`src/rtl/bf_input_conditioner_if.sv`:
```
// CPU-facing link of the input conditioner: debug view inputs plus the
// start/halt/run controls and the registered debug byte driven back to the board.
interface bf_input_conditioner_if #(
    parameter int ADDR_W      = 4,
    parameter int TAPE_ADDR_W = 3
);
    logic [1:0]             dbg_sel_i;
    logic [ADDR_W-1:0]      pc_i;
    logic [TAPE_ADDR_W-1:0] dp_i;
    logic [7:0]             cell_i;
    logic                   busy_i;
    logic                   start_o;
    logic                   halt_o;
    logic                   running_o;
    logic [7:0]             dbg_o;

    modport master (
        input  dbg_sel_i, pc_i, dp_i, cell_i, busy_i,
        output start_o, halt_o, running_o, dbg_o
    );

    modport slave (
        output dbg_sel_i, pc_i, dp_i, cell_i, busy_i,
        input  start_o, halt_o, running_o, dbg_o
    );
endinterface

```
`src/rtl/bf_input_conditioner.sv`:
```
// Board front end for TinyBF: synchronises and debounces start/halt buttons into
// one-cycle pulses, tracks the run flag and presents a registered debug byte.
//
// state   | meaning
// --------+-----------------------------------------------
// ST_IDLE | CPU not started, or stopped by a halt pulse
// ST_RUN  | start pulse issued since the last halt pulse
module bf_input_conditioner #(
    parameter int DEBOUNCE_CYCLES = 50000,
    parameter int ADDR_W          = 4,
    parameter int TAPE_ADDR_W     = 3
) (
    input  logic                   clk_i,
    input  logic                   rst_i,
    input  logic                   start_btn_i,
    input  logic                   halt_btn_i,
    bf_input_conditioner_if.master cpu
);

    localparam int CNT_W = (DEBOUNCE_CYCLES > 1) ? $clog2(DEBOUNCE_CYCLES) : 1;
    localparam logic [CNT_W-1:0] CNT_TC = CNT_W'(DEBOUNCE_CYCLES - 1);

    typedef enum logic {
        ST_IDLE = 1'b0,
        ST_RUN  = 1'b1
    } state_t;

    // Bit 0 carries the start button, bit 1 the halt button.
    logic [1:0]             btn;
    logic [1:0]             sync1;
    logic [1:0]             sync2;
    logic [1:0]             stable;
    logic [1:0]             prev;
    logic [1:0]             raw;
    logic [CNT_W-1:0]       cnt [2];
    state_t                 state;
    state_t                 state_next;
    logic                   start_q;
    logic                   halt_q;
    logic                   running;
    logic [7:0]             dbg_q;
    logic [7:0]             dbg_next;
    logic [ADDR_W-1:0]      pc;
    logic [TAPE_ADDR_W-1:0] dp;

    assign btn = {halt_btn_i, start_btn_i};
    assign pc  = cpu.pc_i;
    assign dp  = cpu.dp_i;

    always_ff @(posedge clk_i or negedge rst_i) begin
        if (!rst_i) begin
            sync1 <= '0;
            sync2 <= '0;
        end else begin
            sync1 <= btn;
            sync2 <= sync1;
        end
    end

    // Any sample agreeing with the stable level restarts the count, so the
    // counter tops out at CNT_TC and never wraps.
    always_ff @(posedge clk_i or negedge rst_i) begin
        if (!rst_i) begin
            stable <= '0;
            for (int b = 0; b < 2; b++) begin
                cnt[b] <= '0;
            end
        end else begin
            for (int b = 0; b < 2; b++) begin
                if (sync2[b] != stable[b]) begin
                    if (cnt[b] == CNT_TC) begin
                        stable[b] <= sync2[b];
                        cnt[b]    <= '0;
                    end else begin
                        cnt[b] <= cnt[b] + 1'b1;
                    end
                end else begin
                    cnt[b] <= '0;
                end
            end
        end
    end

    assign raw = stable & ~prev;

    // Halt wins a same-cycle collision; the colliding start is discarded.
    always_ff @(posedge clk_i or negedge rst_i) begin
        if (!rst_i) begin
            prev    <= '0;
            start_q <= 1'b0;
            halt_q  <= 1'b0;
        end else begin
            prev    <= stable;
            start_q <= raw[0] & ~raw[1];
            halt_q  <= raw[1];
        end
    end

    always_ff @(posedge clk_i or negedge rst_i) begin
        if (!rst_i) begin
            state <= ST_IDLE;
        end else begin
            state <= state_next;
        end
    end

    always_comb begin
        state_next = state;
        if (raw[1]) begin
            state_next = ST_IDLE;
        end else if (raw[0]) begin
            state_next = ST_RUN;
        end
    end

    always_comb begin
        running = (state == ST_RUN);
    end

    always_comb begin
        dbg_next = '0;
        unique case (cpu.dbg_sel_i)
            2'd0:    dbg_next = 8'(pc);
            2'd1:    dbg_next = 8'(dp);
            2'd2:    dbg_next = cpu.cell_i;
            default: dbg_next = {cpu.busy_i, running, stable[0], stable[1], 4'b0000};
        endcase
    end

    always_ff @(posedge clk_i or negedge rst_i) begin
        if (!rst_i) begin
            dbg_q <= '0;
        end else begin
            dbg_q <= dbg_next;
        end
    end

    assign cpu.start_o   = start_q;
    assign cpu.halt_o    = halt_q;
    assign cpu.running_o = running;
    assign cpu.dbg_o     = dbg_q;

endmodule

```
`src/flat_wrapper.sv`:
```
// flat-port wrapper written by rule: the top's interface ports become plain ports
module bf_input_conditioner_flat 
#(
    parameter int DEBOUNCE_CYCLES = 50000,
    parameter int ADDR_W          = 4,
    parameter int TAPE_ADDR_W     = 3
)
  (clk_i, rst_i, start_btn_i, halt_btn_i, cpu_dbg_sel_i, cpu_pc_i, cpu_dp_i, cpu_cell_i, cpu_busy_i, cpu_start_o, cpu_halt_o, cpu_running_o, cpu_dbg_o);
  bf_input_conditioner_if #(.ADDR_W(ADDR_W), .TAPE_ADDR_W(TAPE_ADDR_W)) cpu_i ();
  input  logic clk_i;
  input  logic rst_i;
  input  logic start_btn_i;
  input  logic halt_btn_i;
  input wire logic [$bits(cpu_i.dbg_sel_i)-1:0] cpu_dbg_sel_i;
  input wire logic [$bits(cpu_i.pc_i)-1:0] cpu_pc_i;
  input wire logic [$bits(cpu_i.dp_i)-1:0] cpu_dp_i;
  input wire logic [$bits(cpu_i.cell_i)-1:0] cpu_cell_i;
  input wire logic [$bits(cpu_i.busy_i)-1:0] cpu_busy_i;
  output wire logic [$bits(cpu_i.start_o)-1:0] cpu_start_o;
  output wire logic [$bits(cpu_i.halt_o)-1:0] cpu_halt_o;
  output wire logic [$bits(cpu_i.running_o)-1:0] cpu_running_o;
  output wire logic [$bits(cpu_i.dbg_o)-1:0] cpu_dbg_o;
  assign cpu_i.dbg_sel_i = cpu_dbg_sel_i;
  assign cpu_i.pc_i = cpu_pc_i;
  assign cpu_i.dp_i = cpu_dp_i;
  assign cpu_i.cell_i = cpu_cell_i;
  assign cpu_i.busy_i = cpu_busy_i;
  assign cpu_start_o = cpu_i.start_o;
  assign cpu_halt_o = cpu_i.halt_o;
  assign cpu_running_o = cpu_i.running_o;
  assign cpu_dbg_o = cpu_i.dbg_o;
  bf_input_conditioner #(.DEBOUNCE_CYCLES(DEBOUNCE_CYCLES), .ADDR_W(ADDR_W), .TAPE_ADDR_W(TAPE_ADDR_W)) u_core (.clk_i(clk_i), .rst_i(rst_i), .start_btn_i(start_btn_i), .halt_btn_i(halt_btn_i), .cpu(cpu_i));
endmodule
```
`config.mk`:
```
export PLATFORM = asap7
export DESIGN_NAME = bf_input_conditioner_flat
export DESIGN_NICKNAME = d
export VERILOG_FILES = /design/src/rtl/bf_input_conditioner_if.sv /design/src/rtl/bf_input_conditioner.sv /design/src/flat_wrapper.sv
export SDC_FILE = /design/constraint.sdc
export NUM_CORES = 1
export LEC_CHECK = 0
export BUFFER_PORTS_ARGS = -buffer_cell BUFx3_ASAP7_75t_R
export CELL_PAD_IN_SITES_DETAIL_PLACEMENT = 0
export CELL_PAD_IN_SITES_GLOBAL_PLACEMENT = 2
export CORE_UTILIZATION = 40
export CORNER = BC
export CTS_CLUSTER_DIAMETER = 5
export DETAILED_ROUTE_END_ITERATION = 16
export PLACE_DENSITY_LB_ADDON = 0.1
export SYNTH_ARGS = -nofsm -noshare
export SYNTH_HDL_FRONTEND = slang
export SYNTH_SLANG_ARGS = --single-unit
```
`constraint.sdc`:
```
# times in ps, capacitances in fF
create_clock -name clk_i -period 216 [get_ports clk_i]
set_input_delay 54 -clock clk_i [delete_from_list [all_inputs] [get_ports clk_i]]
set_output_delay 54 -clock clk_i [all_outputs]
set_load 1 [all_outputs]
```
======== Yosys cells after proc, flatten, opt, wreduce, memory -nomap -nowiden ========
Index checks and enable logic that the tools add are counted.
word-level totals
  flip-flop bits (word level) ............. 51
  input bits .............................. 22
  output and inout bits ................... 11
  logic and storage cells ................. 34
operators by class
  muxes and demuxes ....................... 7
  bitwise logic cells ..................... 4
  reductions and logical operators ........ 4
  add/sub/neg operators ................... 2
  equality and inequality tests ........... 6
operators by type and width
  kind                                                  number
  2-to-1 mux 16 bit                                     4
  adder 16 x 1 -> 16 bit (second input constant)        2
  equality test 16 bit (second input constant)          2
  one-hot mux 8 bit (3 select lines)                    1
  AND reduction 2 bit                                   2
  AND 2 bit                                             1
  equality test 2 x 1 -> 1 bit (second input constant)  1
  equality test 2 bit (second input constant)           1
  logical NOT 2 bit                                     1
  2-to-1 mux 1 bit                                      2
  != test 1 bit                                         2
  NOT 2 bit                                             1
  nonzero test 2 bit                                    1
  AND 1 bit                                             1
  NOT 1 bit                                             1

======== Longest topological paths before layout ========
Gate-level depths: netlist of the first run.
  depth after elaboration ................. 4
  gate-level depth with buffers ........... 5
  gate-level depth less buffers ........... 4

======== Worst setup path before layout of the first run ========
Ideal clock, no wire load.
  kind .................................... register to register
  start point ............................. register u_core.cnt[0] (netlist name)
  end point ............................... register u_core.cnt[11] (netlist name)
  setup time .............................. 14.6 ps
  arrival ................................. 174.6 ps
  slack ................................... 26.8 ps
  path buffers ............................ 1
  cell stages (with the launch flop) ...... 6
  clock period less this slack ............ 189.2 ps
  path through ............................ DFFASRHQNx1 > OR5x1 > BUFx2 > OR3x1 > XOR2x2 > AND2x2
on the way
  longest elaborated chain between the ends .. 3
ends and longest elaborated chain
  what                                                            line                                                    source
  from (decl)                                                     bf_input_conditioner.sv:35                              logic [CNT_W-1:0] cnt [2];
  from (signal, indexed assignment)                               bf_input_conditioner.sv:75                              cnt[b] <= cnt[b] + 1'b1;
  adder 16 x 1 -> 16 bit or equality test 16 bit (tied branches)  bf_input_conditioner.sv:75, bf_input_conditioner.sv:71
  2-to-1 mux 16 bit *                                             bf_input_conditioner.sv:71                              if (cnt[b] == CNT_TC) begin
  2-to-1 mux 16 bit *                                             bf_input_conditioner.sv:70                              if (sync2[b] != stable[b]) begin
Mark *: on every way between the ends. The rest lies on a longest branch, timed or not.
A chain may end at the register's enable or synchronous reset.

======== Final worst setup path of the first run ========
  start point ............................. register u_core.cnt[1] (netlist name)
  end point ............................... register u_core.cnt[9] (netlist name)
Same word-level chain as after synthesis.

==> results of run 1 <==
==> per-layer routing <==
metal / wire (µm) / vias to the layer above
M1: - / 870
M2: 234 / 1251
M3: 254 / 86
M7: 0 / -
M5: 28 / 0
M4: 35 / 28
M6: 0 / 0
==> per-stage QoR <==
stage	instances	cell area [µm²]	total power [mW]
2_1_floorplan	268	36.8	0.270
3_3_place_gp	368	41.7	0.300
3_5_place_dp	368	41.7	0.300
4_1_cts	376	42.4	0.479
5_1_grt	376	42.4	0.491
6_report	376	42.4	0.475
==> state kept, by name, indices dropped and copies added, names as in the netlist <==
signal and cells:
u_core.cnt 32, u_core.cpu.dbg_o 8, u_core.prev 2, u_core.stable 2, u_core.sync1 2, u_core.sync2 2, u_core.cpu.halt_o 1, u_core.cpu.running_o 1
u_core.cpu.start_o 1
==> layout by cell type (no fill, tap or decap) <==
cell / netlist / final
BUFx12: 0 / 1
NOR2x1: 2 / 2
OR3x1: 9 / 9
OR2x4: 1 / 1
OR4x2: 1 / 1
NAND2x1: 16 / 16
OR2x2: 7 / 7
BUFx3: 0 / 36
OAI21x1: 13 / 13
OR3x4: 1 / 1
OR5x1: 8 / 8
INVx1: 24 / 24
OA211x2: 6 / 6
DFFASRHQNx1: 51 / 51
AO21x1: 8 / 8
XOR2x2: 6 / 6
AND2x2: 20 / 20
OA21x2: 5 / 5
AND3x1: 19 / 19
AO22x1: 3 / 3
OR4x1: 8 / 8
TIEHIx1: 1 / 51
BUFx2: 4 / 7
AOI21x1: 4 / 4
XNOR2x2: 1 / 1
==> final cells by class <==
type | instances | share of cell area, %
multi-input cells | 138 | 32.8
flip-flops and latches | 51 | 45.6
well taps | 68 | 4.68
clock buffers | 8 | 1.75
inverters | 24 | 2.48
tie cells | 51 | 5.26
repair buffers | 36 | 7.43
==> worst reg2reg max path, stage by stage (launching register included) <==
cell,delay [ps]
DFFASRHQNx1,59
OR4x1,37
OR5x1,41
OA21x2,25
OA211x2,30
==> kinds of logic (layout without fill, tap and decap cells) <==
kind of cell           count (synthesis)  in the layout  share of synthesized area [%]
flip-flops                            51             51                           55.8
buffers and inverters                 28             68                           3.87
other                                  1             51                          0.126
XOR/XNOR                               7              7                           3.24
AO/OA/AOI/OAI                         39             39                           12.4
AND/OR/NAND/NOR                       92             92                           24.5
==> power breakdown <==
part | internal (mW) | switching (mW) | leakage, nW
clock network | 0.0749 | 0.108 | 0.533
registers | 0.221 | 0.00553 | 5.27
logic | 0.0325 | 0.0336 | 12.7
total | 0.328 | 0.147 | 18.5
==> worst max path at each step <==
stage	startpoint	endpoint	slack (ps)
finish	u_core.cnt[1]	u_core.cnt[9]	22
detailed placement	u_core.cnt[1]	u_core.cnt[9]	28
global route	u_core.cnt[1]	u_core.cnt[9]	17
floorplan	u_core.cnt[0]	u_core.cnt[11]	27
CTS	u_core.cnt[18]	u_core.cnt[30]	22
global placement	u_core.cnt[1]	u_core.cnt[9]	30
==> metrics.txt, run 1 <==
top fanout value on the critical path=6; post-CTS sizing=0; fin nets=329; Setup Buffers After CTS=0; synth cell count leaders=DFFASRHQNx1, INVx1, AND2x2, AND3x1, NAND2x1; DR pass1 iterations=3; total grt overflow=0; M4 GRT Util=1.77%; Final WS setup=22.4 ps; post-DR vias/cell=5.94; # fillers=469; reg2reg setup slack=22 ps; ant diodes=0; top post-synthesis cells by area=DFFASRHQNx1, AND2x2, AND3x1; crit path buf inv count=0; Post-DP HPWL=416 µm; Fin Setup TNS=0 ps; final hold viol count=0; total CTS buffers=5; IO Count=33; Residual DRC=0; synth unique cells=23; gr usage total=5.59%; cell count of the worst reg-to-reg path=4; Yosys reg bits=51; Leak=18.5 nW; Vias=2235; cells after synthesis=218; Rel. slew slack=63.7%; Cells on Worst Hold Path=1; Initial Util=40.8%; Die Wd=11.3 µm; final setup violation count=0; CP max stage cell=DFFASRHQNx1; clock buffer depth=2; Worst-Margin Slew=116 ps; Max Fclk=5160 MHz; Reg area=19.3 µm²; Clock Latency Late Sink=42 ps; M3 Resource Use GR=10.2%; CP arrival=232 ps; max_cap viols=0; port buffer count=32; RSZ-0062 raised after global routing=no; worst path cell trace=OR4x1 > OR5x1 > OA21x2 > OA211x2; Async SR Flop Fraction=100%; Final Util=50.0%; Hold Path End=u_core.sync1[1]; Layout area overhead=22.4%; Final Max Slew Viols=0; remaining antenna violation count after routing=0; routed wire length=553 µm; power density over the cells=11200 nW/µm²; Hold Crit Class=in -> reg; top-count cell post-synth=DFFASRHQNx1; Synth warnings=1; core footprint=84.8 µm²; clk slew on worst S/H paths=32 ps; crit share post-route=89.6%; die area=128 µm²; area of the multi-input gates=13.9 µm²; WP data required=254 ps; post-synth top area cell=DFFASRHQNx1; Avg Cell Area, Syn=0.159 µm²; Tmin final=194 ps; Synth Cell Area=34.6 µm²; Reg2Reg Capture Point=u_core.cnt[9]; clk sinks=51; Final Hold Slack=7.41 ps; M2 Track Usage GR=13.3%; GRT busiest layer=M2; clk_skew=4.33 ps; 1st-iter DRT viols=65; Worst Path Class, Setup=reg -> reg; Hold Buf Count CTS=0; Avg WL per Cell=1.47 µm; Main synth FF type=DFFASRHQNx1; CTS tree=built; largest net degree at the start of global routing=52; CP endpoint kind=flop; ratio of cells with drive above 1 in the final layout=29.9%; first-pass GRT wire length=916 µm; Die Ht=11.3 µm; crit path launch type=flop; vias in the first global route=2013; Critical Path Stages=4; routability cong.=0.546; FP Rows=34; Worst VDD drop=4390 µV; H-tree depth=2; Yosys top cell area share=55.8%; Hold Path Origin=halt_btn_i; CP max stage delay=59 ps; reg2reg start=u_core.cnt[1]; CP delay by family, top=simple AND/OR/NAND/NOR gates; register area share after synthesis=55.8%; status=complete, no violations; Clock Tree Root=BUFx2; pre-CTS WS=27.7 ps
No activity file was read; power rests on OpenSTA's default activity.
==> inputs of run 2 (changes only) <==
- PLACE_DENSITY: not set -> 0.9
- PLACE_DENSITY_LB_ADDON: 0.1 -> not set
==> metrics.txt, run 2 (same netlist as run 1, synthesis figures left out) <==
status=complete, no violations (unchanged); Worst VDD drop=3340 µV (was 4390 µV); crit share post-route=91.0% (was 89.6%); CP Launch Point=u_core.cnt[1] (unchanged); first-pass GRT wire length=928 µm (was 916 µm); area of the multi-input gates=13.9 µm² (unchanged); Hold Crit Class=in -> reg (unchanged); Worst Path Class, Setup=reg -> reg (unchanged); final setup violation count=0 (unchanged); core footprint=84.8 µm² (unchanged); port buffer count=32 (unchanged); Avg WL per Cell=1.44 µm (was 1.47 µm); Tmin final=197 ps (was 194 ps); Critical Path End=u_core.cnt[11] (was u_core.cnt[9]); post-DR vias/cell=5.89 (was 5.94); clk sinks=51 (unchanged); Clock Latency Late Sink=45 ps (was 42 ps); FP Rows=34 (unchanged); Vias=2210 (was 2235); Final Max Slew Viols=0 (unchanged); fin nets=328 (was 329); highest-count cells in the layout ignoring fill and taps=DFFASRHQNx1, TIEHIx1, BUFx3 (unchanged); routed wire length=541 µm (was 553 µm); cell count of the worst reg-to-reg path=4 (unchanged); Post-DP HPWL=409 µm (was 416 µm); post-CTS sizing=0 (unchanged); M3 wire len=258 µm (was 254 µm); Die Ht=11.3 µm (unchanged); Layout area overhead=22.6% (was 22.4%); 1st-iter DRT viols=74 (was 65); CP max stage cell=DFFASRHQNx1 (unchanged); reg2reg setup slack=19 ps (was 22 ps); Final WS setup=19.3 ps (was 22.4 ps); Initial Util=40.8% (unchanged); Max Fclk=5080 MHz (was 5160 MHz); reg2reg start=u_core.cnt[1] (unchanged); die area=128 µm² (unchanged); CP max stage delay=59 ps (about the same); largest net degree at the start of global routing=52 (unchanged); # fillers=477 (was 469); power density over the cells=11000 nW/µm² (was 11200 nW/µm²); Setup Buffers After CTS=0 (unchanged); CP endpoint kind=flop (unchanged); M2 wire length=212 µm (was 234 µm); RSZ-0062 raised after global routing=no (unchanged); crit path launch type=flop (unchanged); DR WL M4=37 µm (was 35 µm); top fanout value on the critical path=8 (was 6); Reg area=19.3 µm² (unchanged); max_cap viols=0 (unchanged); Largest register FFs=32 (unchanged); DR pass1 iterations=4 (was 3); H-tree depth=2 (unchanged); ratio of cells with drive above 1 in the final layout=29.6% (was 29.9%); worst path cell trace=OR5x1 > OR3x1 > XOR2x2 > AND2x2 (was OR4x1 > OR5x1 > OA21x2 > OA211x2); Final Hold Slack=3.24 ps (was 7.41 ps); routability cong.=0.559 (was 0.546); vias in the first global route=2103 (was 2013); gr usage total=5.69% (was 5.59%); clk_skew=6.18 ps (was 4.33 ps); pre-CTS WS=24.0 ps (was 27.7 ps); remaining antenna violation count after routing=0 (unchanged); Hold Buf Count CTS=0 (unchanged); clk slew on worst S/H paths=39 ps (was 32 ps); total CTS buffers=5 (unchanged); CP arrival=229 ps (was 232 ps); clock buffer depth=2 (unchanged); total grt overflow=0 (unchanged); Leak=18.3 nW (was 18.5 nW); ant diodes=0 (unchanged); Clock Tree Root=BUFx2 (unchanged); CTS tree=built (unchanged); Most flops, register=u_core.cnt (unchanged); Reg2Reg Capture Point=u_core.cnt[11] (was u_core.cnt[9]); IO Count=33 (unchanged); Die Wd=11.3 µm (unchanged); Rel. slew slack=64.1% (was 63.7%); WP data required=249 ps (was 254 ps); Residual DRC=0 (unchanged); Fin Setup TNS=0 ps (unchanged); final hold viol count=0 (unchanged); Worst-Margin Slew=115 ps (was 116 ps)
run 2: worst max-delay path, delay by kind of cell, from the launching register on:
| family | cells | cell delay, ps |
|---|---|---|
| xor gates and xnor gates | 1 | 27 |
| DFF | 1 | 59 |
| and+or+nand+nor | 3 | 99 |
run 2: final cells by class:
class	instances	area share, %
Tap cell	68	4.67
Clock buffer	5	0.859
Sequential cell	51	45.5
Inverter	24	2.47
Timing Repair Buffer	35	7.21
Clock inverter	3	1.24
Multi-Input combinational cell	138	32.8
Tie cell	51	5.25
run 2: power breakdown:
part | total [mW] | internal, mW | switching, mW | leakage, nW
clock network | 0.176 | 0.0463 | 0.129 | 0.474
registers | 0.226 | 0.221 | 0.00547 | 5.27
logic | 0.0660 | 0.0325 | 0.0335 | 12.6
run 2: how the worst min path moves through the flow:
stage / slack, ps / endpoint / startpoint / depth (start not counted)
2_1_floorplan: 31 / u_core.sync2[0] / u_core.sync1[0] / 1
5_1_grt: 0.6 / u_core.sync1[1] / halt_btn_i / 1
3_3_place_gp: 31 / u_core.sync2[1] / u_core.sync1[1] / 1
3_5_place_dp: 31 / u_core.sync2[1] / u_core.sync1[1] / 1
4_1_cts: 2 / u_core.sync1[1] / halt_btn_i / 1
6_report: 3 / u_core.sync1[1] / halt_btn_i / 1
run 2: routing by layer:
layer,part of all wire [%],vias to the layer above,global-route usage (%)
M7,0,-,0
M6,0,0,0
M5,5.9,0,2.93
M4,6.8,33,1.57
M3,48,96,10.9
M2,39,1213,12.7
M1,-,868,-
run 2: metrics by stage:
stage                     cells  cell area, µm²  utilization (%)  power (mW)
after floorplan             268            36.8                -       0.270
after global placement      367            41.6             49.0       0.299
after detailed placement    367            41.6             49.0       0.300
after CTS                   375            42.5             50.1       0.473
after global routing        375            42.5             50.1       0.485
final                       375            42.5             50.1       0.468
==> inputs of run 3 (changes only) <==
- REMOVE_ABC_BUFFERS: not set -> 1
==> metrics.txt, run 3 (same netlist as run 1, synthesis figures left out) <==
Rel. slew slack=55.8% (was 64.1%); total CTS buffers=5 (unchanged); clk slew on worst S/H paths=32 ps (was 39 ps); max_cap viols=0 (unchanged); Fin Setup TNS=0 ps (unchanged); core footprint=84.8 µm² (unchanged); Initial Util=40.8% (unchanged); clk sinks=51 (unchanged); Tmin final=197 ps (about the same); Leak=18.4 nW (was 18.3 nW); CP max stage delay=58 ps (was 59 ps); Worst VDD drop=2900 µV (was 3340 µV); clk_skew=5.00 ps (was 6.18 ps); Residual DRC=0 (unchanged); Hold Path End=u_core.sync1[1] (unchanged); DR pass1 iterations=4 (unchanged); CP endpoint kind=flop (unchanged); IO Count=33 (unchanged); RSZ-0062 raised after global routing=no (unchanged); ant diodes=0 (unchanged); Hold Path Origin=halt_btn_i (unchanged); Post-DP HPWL=412 µm (was 409 µm); clock buffer depth=2 (unchanged); WP data required=245 ps (was 249 ps); CP delay by family, top=simple AND/OR/NAND/NOR gates (unchanged); Max Fclk=5080 MHz (about the same); placed cell area=41.6 µm² (unchanged); Cells on Worst Hold Path=1 (unchanged); final setup violation count=0 (unchanged); CP arrival=226 ps (was 229 ps); Hold Crit Class=in -> reg (unchanged); Vias=2252 (was 2210); top fanout value on the critical path=8 (unchanged); largest net degree at the start of global routing=52 (unchanged); ratio of cells with drive above 1 in the final layout=29.4% (was 29.6%); Worst Path Class, Setup=reg -> reg (unchanged); port buffer count=32 (unchanged); Worst-Margin Slew=142 ps (was 115 ps); routed wire length=547 µm (was 541 µm); Reg2Reg Capture Point=u_core.cnt[11] (unchanged); Largest register FFs=32 (unchanged); routability cong.=0.549 (was 0.559); Final WS setup=19.2 ps (was 19.3 ps); crit path launch type=flop (unchanged); DR WL M4=29 µm (was 37 µm); Clock Tree Root=BUFx2 (unchanged); Design Area, Final=42.3 µm² (was 42.5 µm²); reg2reg start=u_core.cnt[1] (unchanged); Clock Latency Late Sink=42 ps (was 45 ps); gr usage total=5.69% (about the same); highest-count cells in the layout ignoring fill and taps=DFFASRHQNx1, TIEHIx1, BUFx3 (unchanged); CP max stage cell=DFFASRHQNx1 (unchanged); Die Ht=11.3 µm (unchanged); first-pass GRT wire length=941 µm (was 928 µm); reg2reg setup slack=19 ps (about the same); Most flops, register=u_core.cnt (unchanged); Die Wd=11.3 µm (unchanged); pre-CTS WS=23.5 ps (was 24.0 ps); die area=128 µm² (unchanged); crit share post-route=91.1% (was 91.0%); Layout area overhead=22.3% (was 22.6%); post-DR vias/cell=6.02 (was 5.89); M2 wire length=204 µm (was 212 µm); post-CTS sizing=0 (unchanged); vias in the first global route=2151 (was 2103); status=complete, no violations (unchanged); worst path cell trace=OR5x1 > OR3x1 > XOR2x2 > AND2x2 (unchanged); total grt overflow=0 (unchanged); FP Rows=34 (unchanged); Setup Buffers After CTS=0 (unchanged); crit path buf inv count=0 (unchanged); final hold viol count=0 (unchanged); top sig layer=M5 (unchanged); power density over the cells=11400 nW/µm² (was 11000 nW/µm²); Avg WL per Cell=1.46 µm (was 1.44 µm); fin nets=328 (unchanged); H-tree depth=2 (unchanged); 1st-iter DRT viols=56 (was 74); Final Max Slew Viols=0 (unchanged); M3 wire len=278 µm (was 258 µm); Hold Buf Count CTS=0 (unchanged); cell count of the worst reg-to-reg path=4 (unchanged); remaining antenna violation count after routing=0 (unchanged); CTS tree=built (unchanged)
-- run 3: changes by cell type in the layout (fill, tap and decap cells not counted) --
cell,previous run,this run
BUFx12,0,1
BUFx8,0,1
CKINVDCx5p33,1,0
INVx5,2,0
-- run 3: worst max path at each step --
| stage | from | endpoint | slack, ps | cells after the start |
|---|---|---|---|---|
| 2_1_floorplan | u_core.cnt[0] | u_core.cnt[11] | 26 | 4 |
| 6_report | u_core.cnt[1] | u_core.cnt[11] | 19 | 4 |
| 3_5_place_dp | u_core.cnt[1] | u_core.cnt[11] | 23 | 4 |
| 4_1_cts | u_core.cnt[1] | u_core.cnt[11] | 19 | 4 |
| 5_1_grt | u_core.cnt[1] | u_core.cnt[11] | 13 | 4 |
| 3_3_place_gp | u_core.cnt[1] | u_core.cnt[11] | 25 | 4 |
-- run 3: area by class of cell --
type	instances	area (µm²)
Tap cell	68	1.98
Clock buffer	7	0.773
Timing Repair Buffer	35	3.06
Inverter	24	1.05
Multi-Input combinational cell	138	13.9
Tie cell	51	2.23
Fill cell	464	42.4
Sequential cell	51	19.3
-- run 3: report_power, final --
part           leakage, nW  internal [mW]  switching, mW
Clock                0.598         0.0839          0.107
Sequential            5.27          0.221        0.00555
Combinational         12.6         0.0325         0.0338
Total                 18.4          0.337          0.146
-- run 3: metrics by stage --
stage	hold slack, ps	util, %	power, mW	instances
3_5_place_dp	31.4	49.0	0.300	367
6_report	6.67	49.9	0.483	374
4_1_cts	5.39	49.9	0.488	374
2_1_floorplan	30.8	-	0.269	264
3_3_place_gp	31.2	49.0	0.299	367
5_1_grt	3.06	49.9	0.499	374
-- run 3: metal layers --
layer	up-vias	global-route usage (%)
M6	0	0
M5	0	3.03
M4	33	1.73
M1	867	-
M2	1266	12.1
M7	-	0
M3	86	11.2
